==> config.mk <==
export PLATFORM = ihp-sg13g2
export DESIGN_NAME = swap_sort_sequencer
export DESIGN_NICKNAME = d
export VERILOG_FILES = /design/src/rtl/swap_sort_pkg.sv /design/src/rtl/pair_order_cmp.sv /design/src/rtl/swap_sort_sequencer.sv
export SDC_FILE = /design/constraint.sdc
export NUM_CORES = 1
export LEC_CHECK = 0
export ABC_AREA = 1
export BUFFER_PORTS_ARGS = -buffer_cell sg13g2_buf_4
export CAP_MARGIN = 20
export CORE_UTILIZATION = 40
export CTS_CLUSTER_DIAMETER = 60
export DETAILED_ROUTE_END_ITERATION = 6
export GPL_TIMING_DRIVEN = 0
export PLACE_DENSITY = 0.62
export SYNTH_ARGS = -nofsm -noshare
export SYNTH_HDL_FRONTEND = slang
export SYNTH_SLANG_ARGS = --single-unit
==> constraint.sdc <==
create_clock -name clk -period 1.75 [get_ports clk]
set_input_delay 0.0875 -clock clk [delete_from_list [all_inputs] [get_ports clk]]
set_output_delay 0.0875 -clock clk [all_outputs]
set_load 0.01 [all_outputs]
==> src/rtl/swap_sort_pkg.sv <==
// Shared constants and types for the swap-register-file bubble sort sequencer.
package swap_sort_pkg;
    localparam int N_REGS = 8;
    localparam int DW     = 4;
    localparam int IW     = $clog2(N_REGS);
    localparam int CW     = 5;

    typedef enum logic [1:0] {IDLE, INIT, SORT, DONE} state_t;
    typedef logic [DW-1:0] word_t;
    typedef logic [IW-1:0] idx_t;
endpackage

==> src/rtl/pair_order_cmp.sv <==
// Adjacent-pair order check: flags a pair that must be swapped for the requested order.
module pair_order_cmp
    import swap_sort_pkg::*;
(
    input  word_t a,
    input  word_t b,
    input  logic  desc,
    output logic  out_of_order
);
    // strict compares: equal values never swap, keeping the sort stable
    assign out_of_order = desc ? (a < b) : (a > b);
endmodule

==> src/rtl/swap_sort_sequencer.sv <==
// Bubble-sort sequencer driving the 8x4 swap register file in place.
// Optional SWAP_SORT_EARLY_EXIT_EN: finish as soon as a whole pass makes no swap.
module swap_sort_sequencer
    import swap_sort_pkg::*;
(
    input  logic                 clk,
    input  logic                 reset_n,
    input  logic                 load,
    input  logic                 start,
    input  logic                 order,
    input  logic [N_REGS*DW-1:0] r,
    output logic                 init,
    output logic                 swap,
    output logic [IW-1:0]        x,
    output logic [IW-1:0]        y,
    output logic                 busy,
    output logic                 done,
    output logic [CW-1:0]        swap_cnt
);
    localparam idx_t LAST_J = idx_t'(N_REGS - 2);

    state_t        state_q, state_d;
    idx_t          pass_q, pass_d;
    idx_t          j_q, j_d;
    logic          ord_q, ord_d;
    logic [CW-1:0] cnt_q, cnt_d;
`ifdef SWAP_SORT_EARLY_EXIT_EN
    logic          ps_q, ps_d;
`endif

    logic [N_REGS-1:0][DW-1:0] r_arr;
    idx_t j_nxt;
    logic ooo;
    logic end_of_pass;

    assign r_arr       = r;
    assign j_nxt       = j_q + idx_t'(1);
    assign end_of_pass = (j_q == idx_t'(LAST_J - pass_q));

    pair_order_cmp u_cmp (
        .a            (r_arr[j_q]),
        .b            (r_arr[j_nxt]),
        .desc         (ord_q),
        .out_of_order (ooo)
    );

    always_comb begin
        state_d = state_q;
        pass_d  = pass_q;
        j_d     = j_q;
        ord_d   = ord_q;
        cnt_d   = cnt_q;
`ifdef SWAP_SORT_EARLY_EXIT_EN
        ps_d    = ps_q;
`endif
        init = 1'b0;
        swap = 1'b0;
        x    = '0;
        y    = '0;
        busy = 1'b0;
        done = 1'b0;
        case (state_q)
            IDLE: begin
                if (load) begin
                    state_d = INIT;
                end else if (start) begin
                    state_d = SORT;
                    ord_d   = order;
                    pass_d  = '0;
                    j_d     = '0;
                    cnt_d   = '0;
`ifdef SWAP_SORT_EARLY_EXIT_EN
                    ps_d    = 1'b0;
`endif
                end
            end
            INIT: begin
                init    = 1'b1;
                state_d = IDLE;
            end
            SORT: begin
                busy = 1'b1;
                x    = j_q;
                y    = j_nxt;
                swap = ooo;
                if (ooo) begin
                    if (cnt_q != {CW{1'b1}}) cnt_d = cnt_q + 1'b1;
`ifdef SWAP_SORT_EARLY_EXIT_EN
                    ps_d = 1'b1;
`endif
                end
                if (end_of_pass) begin
`ifdef SWAP_SORT_EARLY_EXIT_EN
                    if (pass_q == LAST_J || !(ps_q || ooo)) begin
`else
                    if (pass_q == LAST_J) begin
`endif
                        state_d = DONE;
                    end else begin
                        pass_d = pass_q + idx_t'(1);
                        j_d    = '0;
`ifdef SWAP_SORT_EARLY_EXIT_EN
                        ps_d   = 1'b0;
`endif
                    end
                end else begin
                    j_d = j_nxt;
                end
            end
            DONE: begin
                done    = 1'b1;
                state_d = IDLE;
            end
            default: state_d = IDLE;
        endcase
    end

    always_ff @(posedge clk or negedge reset_n) begin
        if (!reset_n) begin
            state_q <= IDLE;
            pass_q  <= '0;
            j_q     <= '0;
            ord_q   <= 1'b0;
            cnt_q   <= '0;
`ifdef SWAP_SORT_EARLY_EXIT_EN
            ps_q    <= 1'b0;
`endif
        end else begin
            state_q <= state_d;
            pass_q  <= pass_d;
            j_q     <= j_d;
            ord_q   <= ord_d;
            cnt_q   <= cnt_d;
`ifdef SWAP_SORT_EARLY_EXIT_EN
            ps_q    <= ps_d;
`endif
        end
    end

    assign swap_cnt = cnt_q;
endmodule

==> flow_summary.ini, run 1 <==
[setup_path]
cp-end-kind = flop
critPathMaxFanout = 6
rr_endpoint = swap_cnt[2]
cp.arrival_ps = 1700
crit_slowest_cell = dfrbpq_2
worstSetupPathType = reg -> reg
cp_num_cells = 20
critPathLaunchType = flop
reg2reg_depth = 20
crit_top_cell = nand2_2
cp-endpoint = swap_cnt[2]
cp_data_required_time_ps = 1810
cp_num_buf_inv = 3
cp_top_family = simple AND/OR/NAND/NOR gates
crit_chain = buf_1 -> nor2_2 -> buf_8 -> buf_2 -> nand2_1 -> nand2_1 -> nor2b_1 -> nand2_1 -> nand2_1 -> nand2_2 -> nand2_2 -> nor2_2 -> nand2_2 -> nand2_2 -> nand2_2 -> nand3_1 -> nand2_2 -> nand2_2 -> nand2_1 -> nand2_1
worstSetupStartpoint = j_q[0]
worst_path_largest_cell_delay_ps = 220
r2r_start = j_q[0]
r2r_slack_ps = 120

[finish]
n_antenna_cell = 0
fill_cells = 466
layout.nets = 443
fin_cells = 404
drive_gt1_share_pct = 35.6
fin_util_pct = 59.2
area_delta_synth_final_pct = 40.3

[place]
hpwl_um = 6880
place_congestion = 0.487
dpl.cell_count = 386
io_buffers = 51

[global_routing]
grt_use_metal4_pct = 0
grt_util_all_layers_pct = 7.14
grt_pass1_vias = 2131
gr-total-overflow = 0
metal3_usage_pct = 12.0
grt_start_max_net_pins = 9
grt_pass1_wl_um = 12900
antenna_found_initial = 0
grtUsagemetal2_pct = 17.1
grt_most_used_layer = Metal2

[clock_tree]
clock-root-buffer = buf_4
numCtsBuffers = 3
htreeDepth = 1
clk_latency_ps = 180
holdBufCountCts = 0
clock_path_buffers = 2
tritoncts = built
clock_sink_count = 14
clk_pin_slew_ps = 50

[logic_synthesis]
synth_seq_area_share_pct = 20.7
synth_compound_area_share_pct = 6.20
avgSynthCellArea_um2 = 10.3
synthXorXnorAreaFrac_pct = 1.75
synth_top_area_share_pct = 22.1
synth_simple_gate_area_share_pct = 62.6
synth_top_cell_by_area = nand2_1
synthesis.nets = 358
synth-seq-cells = 14
yosys_warnings = 1
syn_inst = 321
yosysUniqueCellTypes = 24
synth_comb_area_leader = simple AND/OR/NAND/NOR gates
synth_most_common_cell = nand2_1
syn_area_mm2 = 0.00331
synthTopCellsByArea = nand2_1 22%, dfrbpq_1 21%, nand3_1 11%, nand2_2 9.5%, nor2_1 8.1%
synthMuxAreaShare_pct = 0
synthFlopType = dfrbpq_1
synth_common_cells = 101 x nand2_1, 41 x nand3_1, 37 x nor2_1

[die]
rows = 23
nWellTaps = 0
ios = 52
dieArea_mm2 = 0.0159
die_w_um = 126
die_y_um = 126
start_util_pct = 42.2
core_mm2 = 0.00785

[timing]
fin_crit_sh_pct = 93.2
period_needed_ps = 1630
fmax_ghz = 0.613
drv_fanout = 0
skew_ps = 4.01
setup_violations = 0
slew_violations = 0
hold_violations = 0
tightest_slew_ps = 261
slew_headroom_pct = 89.6

[drt]
first_pass_iters = 4
via_count = 2200
drtIter0Drc = 131
ant_nets = 0
wirelength_um = 8650
wl_per_cell_um = 21.4
viasPerCell = 5.45
drc = 0

[power_and_ir_drop]
combinationalPowerShare_pct = 74.3
p_leak_nw = 234
clkPwrFrac_pct = 4.4
ir_worst_vdd_v = 0.0104
power-per-cell-area_mw_per_mm2 = 648
switching_share_pct = 44.1
intPower_w = 0.00168
switchingPower_w = 0.00133
power_frac_seq_pct = 21.3

[run]
maxCapViolCount = 0

[run_status]
status = complete, no violations

[min_path]
min_path_type = in -> reg
==> power by group through the flow <==
stage | combinational, W | sequential (W) | clock (W)
2_1_floorplan | 0.00123 | 0.000633 | 0
3_3_place_gp | 0.00172 | 0.000640 | 0
3_5_place_dp | 0.00178 | 0.000642 | 0
4_1_cts | 0.00189 | 0.000637 | 0.000136
5_1_grt | 0.00244 | 0.000651 | 0.000145
6_report | 0.00224 | 0.000642 | 0.000131
==> tightest hold or removal path, delay by kind of cell <==
family	cells	cell delay [ps]
simple gates	1	60
buf+inv	1	60
compound gates	1	30
==> sequential cells by signal, summed over array words and instances, names as in the netlist <==
signal    cells
swap_cnt      5
j_q           3
pass_q        3
state_q       2
ord_q         1
==> repair_timing <==
action | CTS | global route
setup buffers | 3 | 14
resized for setup | 19 | 37
endpoints found under the setup margin | 13 | 10
pin swaps | 2 | 22
==> layout by cell type, fill, tap and decap left out, types with 6 or more instances in the layout <==
master,Yosys,final
buf_1,2,18
a21oi_1,8,8
nor2_1,37,35
inv_1,22,22
nor3_2,4,6
buf_8,3,11
dfrbpq_1,14,12
nand2_1,101,88
nand2_2,29,42
nand3_1,41,41
nor2b_1,10,9
buf_4,0,56
o21ai_1,13,13
nor2_2,10,12
==> layout make-up <==
| type | count | area, um2 | area share (%) |
|---|---|---|---|
| multi-input cells | 270 | 2410 | 51.9 |
| repair buffers | 82 | 1190 | 25.6 |
| flip-flops and latches | 14 | 689 | 14.8 |
| inverters | 28 | 171 | 3.67 |
| plain buffers | 7 | 145 | 3.13 |
| clock buffers | 3 | 43.5 | 0.938 |
==> layer usage <==
| layer | wire length [um] | share of wire, % |
|---|---|---|
| Metal4 | 239 | 2.8 |
| Metal3 | 3850 | 45 |
| Metal5 | 0 | 0 |
| Metal2 | 4560 | 53 |
==> cell families after synthesis <==
family,count (synthesis)
and+or+nand+nor,244
buffers and inverters,37
AOI/OAI and AO/OA,22
DFF,14
xor gates and xnor gates,4
==> worst min path at each step <==
| stage | to | start | cells past startpoint |
|---|---|---|---|
| final | ord_q | order | 3 |
| after global routing | ord_q | order | 3 |
| after CTS | ord_q | order | 3 |
| after detailed placement | ord_q | order | 3 |
| after global placement | ord_q | order | 3 |
| after floorplan | j_q[0] | reset_n | 0 |
==> through the flow <==
| step | power (W) | setup slack (ps) | hold slack (ps) | setup TNS, ps | instance area [um2] |
|---|---|---|---|---|---|
| floorplan | 0.00187 | 326 | 185 | 0 | 3310 |
| global placement | 0.00236 | 76.6 | 268 | 0 | 4050 |
| detailed placement | 0.00243 | -442 | 277 | -3090 | 4150 |
| CTS | 0.00266 | 1.49 | 83.9 | 0 | 4290 |
| global route | 0.00324 | -23.6 | 79.1 | -80.4 | 4640 |
| finish | 0.00301 | 119 | 87.2 | 0 | 4640 |
(Power assumes the default switching activity.)
==> inputs of run 2 (changes only) <==
--- a/config.mk
+++ b/config.mk
@@ -12,7 +12,8 @@
 export CTS_CLUSTER_DIAMETER = 60
 export DETAILED_ROUTE_END_ITERATION = 6
 export GPL_TIMING_DRIVEN = 0
-export PLACE_DENSITY = 0.62
+export PLACE_DENSITY = 0.65
 export SYNTH_ARGS = -nofsm -noshare
 export SYNTH_HDL_FRONTEND = slang
+export SYNTH_HIERARCHICAL = 1
 export SYNTH_SLANG_ARGS = --single-unit
==> flow_summary.ini, run 2 <==
[run_status]
status = complete, but fails checks
violations = negative setup slack

[logic_synthesis]
synthesis.nets = 248
synthTopCellsByArea = dfrbpq_1 28%, nand2_1 11%, a22oi_1 7.9%, nor2_1 6.5%, nand3_1 5.9%
synth_seq_area_share_pct = 27.9
synthFlopType = dfrbpq_1
synth_top_cell_by_area = dfrbpq_1
avgSynthCellArea_um2 = 11.7
synth-seq-cells = 14
syn_inst = 211
synth_top_area_share_pct = 27.9
yosys_warnings = 4
yosysUniqueCellTypes = 29
synth_common_cells = 37 x nand2_1, 22 x nor2_1, 20 x inv_1
syn_area_mm2 = 0.00246
synth_most_common_cell = nand2_1

[clock_tree]
clock_sink_count = 14
htreeDepth = 1
clk_latency_ps = 180
holdBufCountCts = 0
numCtsBuffers = 3
clock-root-buffer = buf_4
clk_pin_slew_ps = 50
tritoncts = built
clock_path_buffers = 2

[power_and_ir_drop]
ir_worst_vdd_v = 0.0132
p_leak_nw = 167
power-per-cell-area_mw_per_mm2 = 684
total_power_w = 0.00250

[timing]
drv_fanout = 0
rsz0062_at_grt = yes
whs_ps = 106
period_needed_ps = 1790
setup_violations = 6
slew_violations = 0
setup_ws_ps = -44.2
slew_headroom_pct = 88.1
tightest_slew_ps = 298
fin_crit_sh_pct = 103
fmax_ghz = 0.557
skew_ps = 4.89
hold_violations = 0

[min_path]
min_path_cells = 2
min-delay-start = order
min_path_type = in -> reg
hold_path_end = ord_q

[place]
dpl_cell_area_mm2 = 0.00328
place_congestion = 0.486
place_ws_ps = -491
hpwl_um = 5050
io_buffers = 51

[global_routing]
grt_pass1_vias = 1668
grtUsagemetal2_pct = 16.5
metal3_usage_pct = 11.6
grt_util_all_layers_pct = 6.89
grt_start_max_net_pins = 9
grt_use_metal4_pct = 0
grt_pass1_wl_um = 10000
antenna_found_initial = 0
gr-total-overflow = 0
grt_most_used_layer = Metal2

[finish]
area_delta_synth_final_pct = 48.6
drive_gt1_share_pct = 38.5
largest_reg_flops = 5
layout_common_cells = 55 x buf_4, 30 x nand2_1, 19 x buf_1
final_cell_area_mm2 = 0.00365
n_antenna_cell = 0
layout.nets = 330
final_common_cell = buf_4

[drt]
first_pass_iters = 4
wirelength_um = 6470
wl_per_cell_um = 22.2
wl_metal2_um = 3440
viasPerCell = 5.63
wl_metal4_um = 191
drtIter0Drc = 82
ant_nets = 0
drc = 0
wl_metal3_um = 2840
via_count = 1638

[setup_path]
r2r_start = j_q[1]
cp-end-kind = flop
r2r_slack_ps = -40
worstSetupPathType = reg -> reg
rr_endpoint = swap_cnt[0]
critPathLaunchType = flop
reg2reg_depth = 17
critPathMaxFanout = 5
crit_slowest_cell = dfrbpq_2
cp_data_required_time_ps = 1800
worst_path_largest_cell_delay_ps = 210
cp.arrival_ps = 1850
crit_chain = buf_2 -> nor2_2 -> buf_2 -> buf_1 -> a22oi_1 -> nand2_1 -> a21o_1 -> xnor2_1 -> nand2_2 -> o21ai_1 -> nand2_1 -> nand2_1 -> nor2b_2 -> o21ai_1 -> buf_1 -> buf_1 -> a21oi_2

[die]
ios = 52
dieArea_mm2 = 0.0129
nWellTaps = 0
core_mm2 = 0.00588
rows = 20
start_util_pct = 41.8
die_y_um = 113
die_w_um = 113

[run]
maxCapViolCount = 0
## run 2: per-layer routing
metal,part of all wire [%],vias up
Metal5,0,-
Metal3,44,38
Metal1,-,882
Metal2,53,718
Metal4,3.0,0
## run 2: where the power goes
group / internal, W / switching, W
Clock: 0.0000633 / 0.0000656
Sequential: 0.000590 / 0.0000722
Combinational: 0.000825 / 0.000881
Total: 0.00148 / 0.00102
## run 2: what timing repair did
| item | CTS | global route |
|---|---|---|
| endpoints found under the setup margin | 6 | 6 |
| pin swaps | 20 | 3 |
| setup buffers | 17 | 1 |
| gates resized for setup | 47 | 5 |
## run 2: worst max path at each step
stage            from     endpoint  slack, ps  cells past startpoint
3_3_place_gp   j_q[1]  swap_cnt[2]       -240                     15
4_1_cts        j_q[1]  swap_cnt[3]        -20                     19
3_5_place_dp   j_q[2]  swap_cnt[2]       -490                     19
2_1_floorplan  j_q[1]  swap_cnt[0]         30                     17
5_1_grt        j_q[1]  swap_cnt[2]       -200                     18
6_report       j_q[1]  swap_cnt[0]        -40                     17
## run 2: stage by stage
stage	util, %	setup TNS (ps)	instances
after floorplan	-	0	211
after global placement	54.5	-1180	262
after detailed placement	55.7	-2670	272
after CTS	61.6	-43.5	290
after global routing	62.1	-1130	291
final	62.1	-213	291
## run 2: cell families after synthesis
kind of cell,Yosys count,share of synthesized area [%]
AO/OA/AOI/OAI,47,20.6
buffers and inverters,34,10.1
flip-flops,14,27.9
AND/OR/NAND/NOR,109,37.1
multiplexers,1,0.738
XOR/XNOR,6,3.54
## run 2: final cells by class
class / count / area, um2
Buffer: 4 / 49.0
Multi-Input combinational cell: 163 / 1610
Timing Repair Buffer: 79 / 1060
Clock buffer: 3 / 43.5
Inverter: 28 / 192
Sequential cell: 14 / 691
Fill cell: 328 / 2230
## run 2: critical path: cells and delay by family (launching register included)
kind / cells / cell delay (ps)
and+or+nand+nor: 6 / 420
xor gates and xnor gates: 1 / 120
AOI/OAI and AO/OA: 5 / 480
DFF: 1 / 210
buffers and inverters: 5 / 440
==> inputs of run 3 (changes only) <==
--- a/config.mk
+++ b/config.mk
@@ -8,11 +8,11 @@
 export ABC_AREA = 1
 export BUFFER_PORTS_ARGS = -buffer_cell sg13g2_buf_4
 export CAP_MARGIN = 20
-export CORE_UTILIZATION = 40
+export CORE_UTILIZATION = 53
 export CTS_CLUSTER_DIAMETER = 60
 export DETAILED_ROUTE_END_ITERATION = 6
 export GPL_TIMING_DRIVEN = 0
-export PLACE_DENSITY = 0.65
+export PLACE_DENSITY = 0.82
 export SYNTH_ARGS = -nofsm -noshare
 export SYNTH_HDL_FRONTEND = slang
 export SYNTH_HIERARCHICAL = 1
==> flow_summary.ini, run 3 (synthesis gave the netlist of run 2 again) <==
[clock_tree]
clock_sink_count = 14
tritoncts = built
clock_path_buffers = 2
clk_latency_ps = 170
numCtsBuffers = 3
htreeDepth = 1
holdBufCountCts = 0
clock-root-buffer = buf_2
clk_pin_slew_ps = 80

[global_routing]
grt_start_max_net_pins = 9
grt_pass1_vias = 1765
grt_pass1_wl_um = 11100
grt_use_metal4_pct = 0.597
grtUsagemetal2_pct = 24.0
grt_util_all_layers_pct = 9.17
gr-total-overflow = 0
antenna_found_initial = 0
grt_most_used_layer = Metal2
metal3_usage_pct = 13.5

[run_status]
violations = negative setup slack
status = complete, but fails checks

[finish]
largest_reg_flops = 5
n_antenna_cell = 0
layout.nets = 331
final_common_cell = buf_4
fin_util_pct = 87.0
final_cell_area_mm2 = 0.00378
drive_gt1_share_pct = 39.7
layout_common_cells = 53 x buf_4, 32 x nand2_1, 18 x a22oi_1
area_delta_synth_final_pct = 53.9

[setup_path]
worst_path_largest_cell_delay_ps = 230
crit_top_cell = nand2_1
r2r_slack_ps = -160
reg2reg_depth = 19
crit_chain = buf_8 -> nor2_2 -> buf_8 -> buf_16 -> a221oi_1 -> a22oi_1 -> buf_1 -> nand2b_1 -> nand3_1 -> nor2_2 -> nor2b_1 -> nand2_1 -> nand2_1 -> nor2b_2 -> o21ai_1 -> nand2_2 -> inv_4 -> nand2_1 -> o21ai_1
cp_data_required_time_ps = 1780
crit_slowest_cell = dfrbpq_2
r2r_start = j_q[1]
rr_endpoint = swap_cnt[2]
cp_top_family = simple AND/OR/NAND/NOR gates
cp-end-kind = flop
cp_num_buf_inv = 5
critPathMaxFanout = 8
cp.arrival_ps = 1940
worstSetupPathType = reg -> reg
critPathLaunchType = flop

[min_path]
min-delay-start = order
min_path_cells = 2
hold_path_end = ord_q
min_path_type = in -> reg

[drt]
wl_per_cell_um = 26.2
first_pass_iters = 4
drtIter0Drc = 148
drc = 0
wl_metal4_um = 731
via_count = 1821
ant_nets = 0
wl_metal2_um = 3800
viasPerCell = 6.24
wl_metal3_um = 3110
wirelength_um = 7640

[timing]
fin_crit_sh_pct = 109
setup_violations = 6
fmax_ghz = 0.524
skew_ps = 0.801
rsz0062_at_grt = yes
setup_ws_ps = -160
slew_violations = 0
whs_ps = 98.3
tightest_slew_ps = 256
fin_tns_setup_ps = -617
hold_violations = 0
slew_headroom_pct = 89.8
drv_fanout = 0
period_needed_ps = 1910

[power_and_ir_drop]
p_leak_nw = 73.9
power-per-cell-area_mw_per_mm2 = 713
ir_worst_vdd_v = 0.00427

[die]
die_y_um = 103
dieArea_mm2 = 0.0106
nWellTaps = 0
core_mm2 = 0.00435
ios = 52
die_w_um = 103
rows = 17
start_util_pct = 56.5

[place]
io_buffers = 51
place_congestion = 0.512
place_ws_ps = -489
hpwl_um = 5060
dpl_cell_area_mm2 = 0.00328

[run]
maxCapViolCount = 0
## run 3: how the worst max path moves through the flow
stage / slack, ps / from / depth (start not counted) / endpoint
after floorplan: 30 / j_q[1] / 17 / swap_cnt[0]
after global placement: -210 / j_q[1] / 16 / swap_cnt[2]
after detailed placement: -490 / j_q[2] / 19 / swap_cnt[2]
after CTS: -30 / j_q[1] / 16 / swap_cnt[2]
after global routing: -320 / j_q[1] / 19 / swap_cnt[2]
final: -160 / j_q[1] / 19 / swap_cnt[2]
## run 3: metrics by stage
step / std cells / total power [W]
after floorplan: 211 / 0.00162
after global placement: 262 / 0.00198
after detailed placement: 272 / 0.00205
after CTS: 288 / 0.00248
after global routing: 292 / 0.00287
final: 292 / 0.00270
## run 3: layer usage
metal	vias to the layer above	part of all wire, %
Metal1	897	-
Metal2	810	50
Metal3	114	41
Metal4	0	9.6
Metal5	-	0
## run 3: repair_timing
item	CTS	global route
pin swaps	18	11
setup endpoints to repair	6	6
resized for setup	47	14
setup buffers	15	4
## run 3: layout make-up
type	count	area, um2
inverters	28	196
plain buffers	4	79.8
fillers	162	566
flip-flops and latches	14	691
multi-input cells	163	1620
clock buffers	3	27.2
repair buffers	80	1160
## run 3: where the power goes
part | internal, W | switching (W) | total [W]
Sequential | 0.000586 | 0.0000791 | 0.000666
Combinational | 0.000945 | 0.000990 | 0.00193
Clock | 0.0000346 | 0.0000625 | 0.0000972
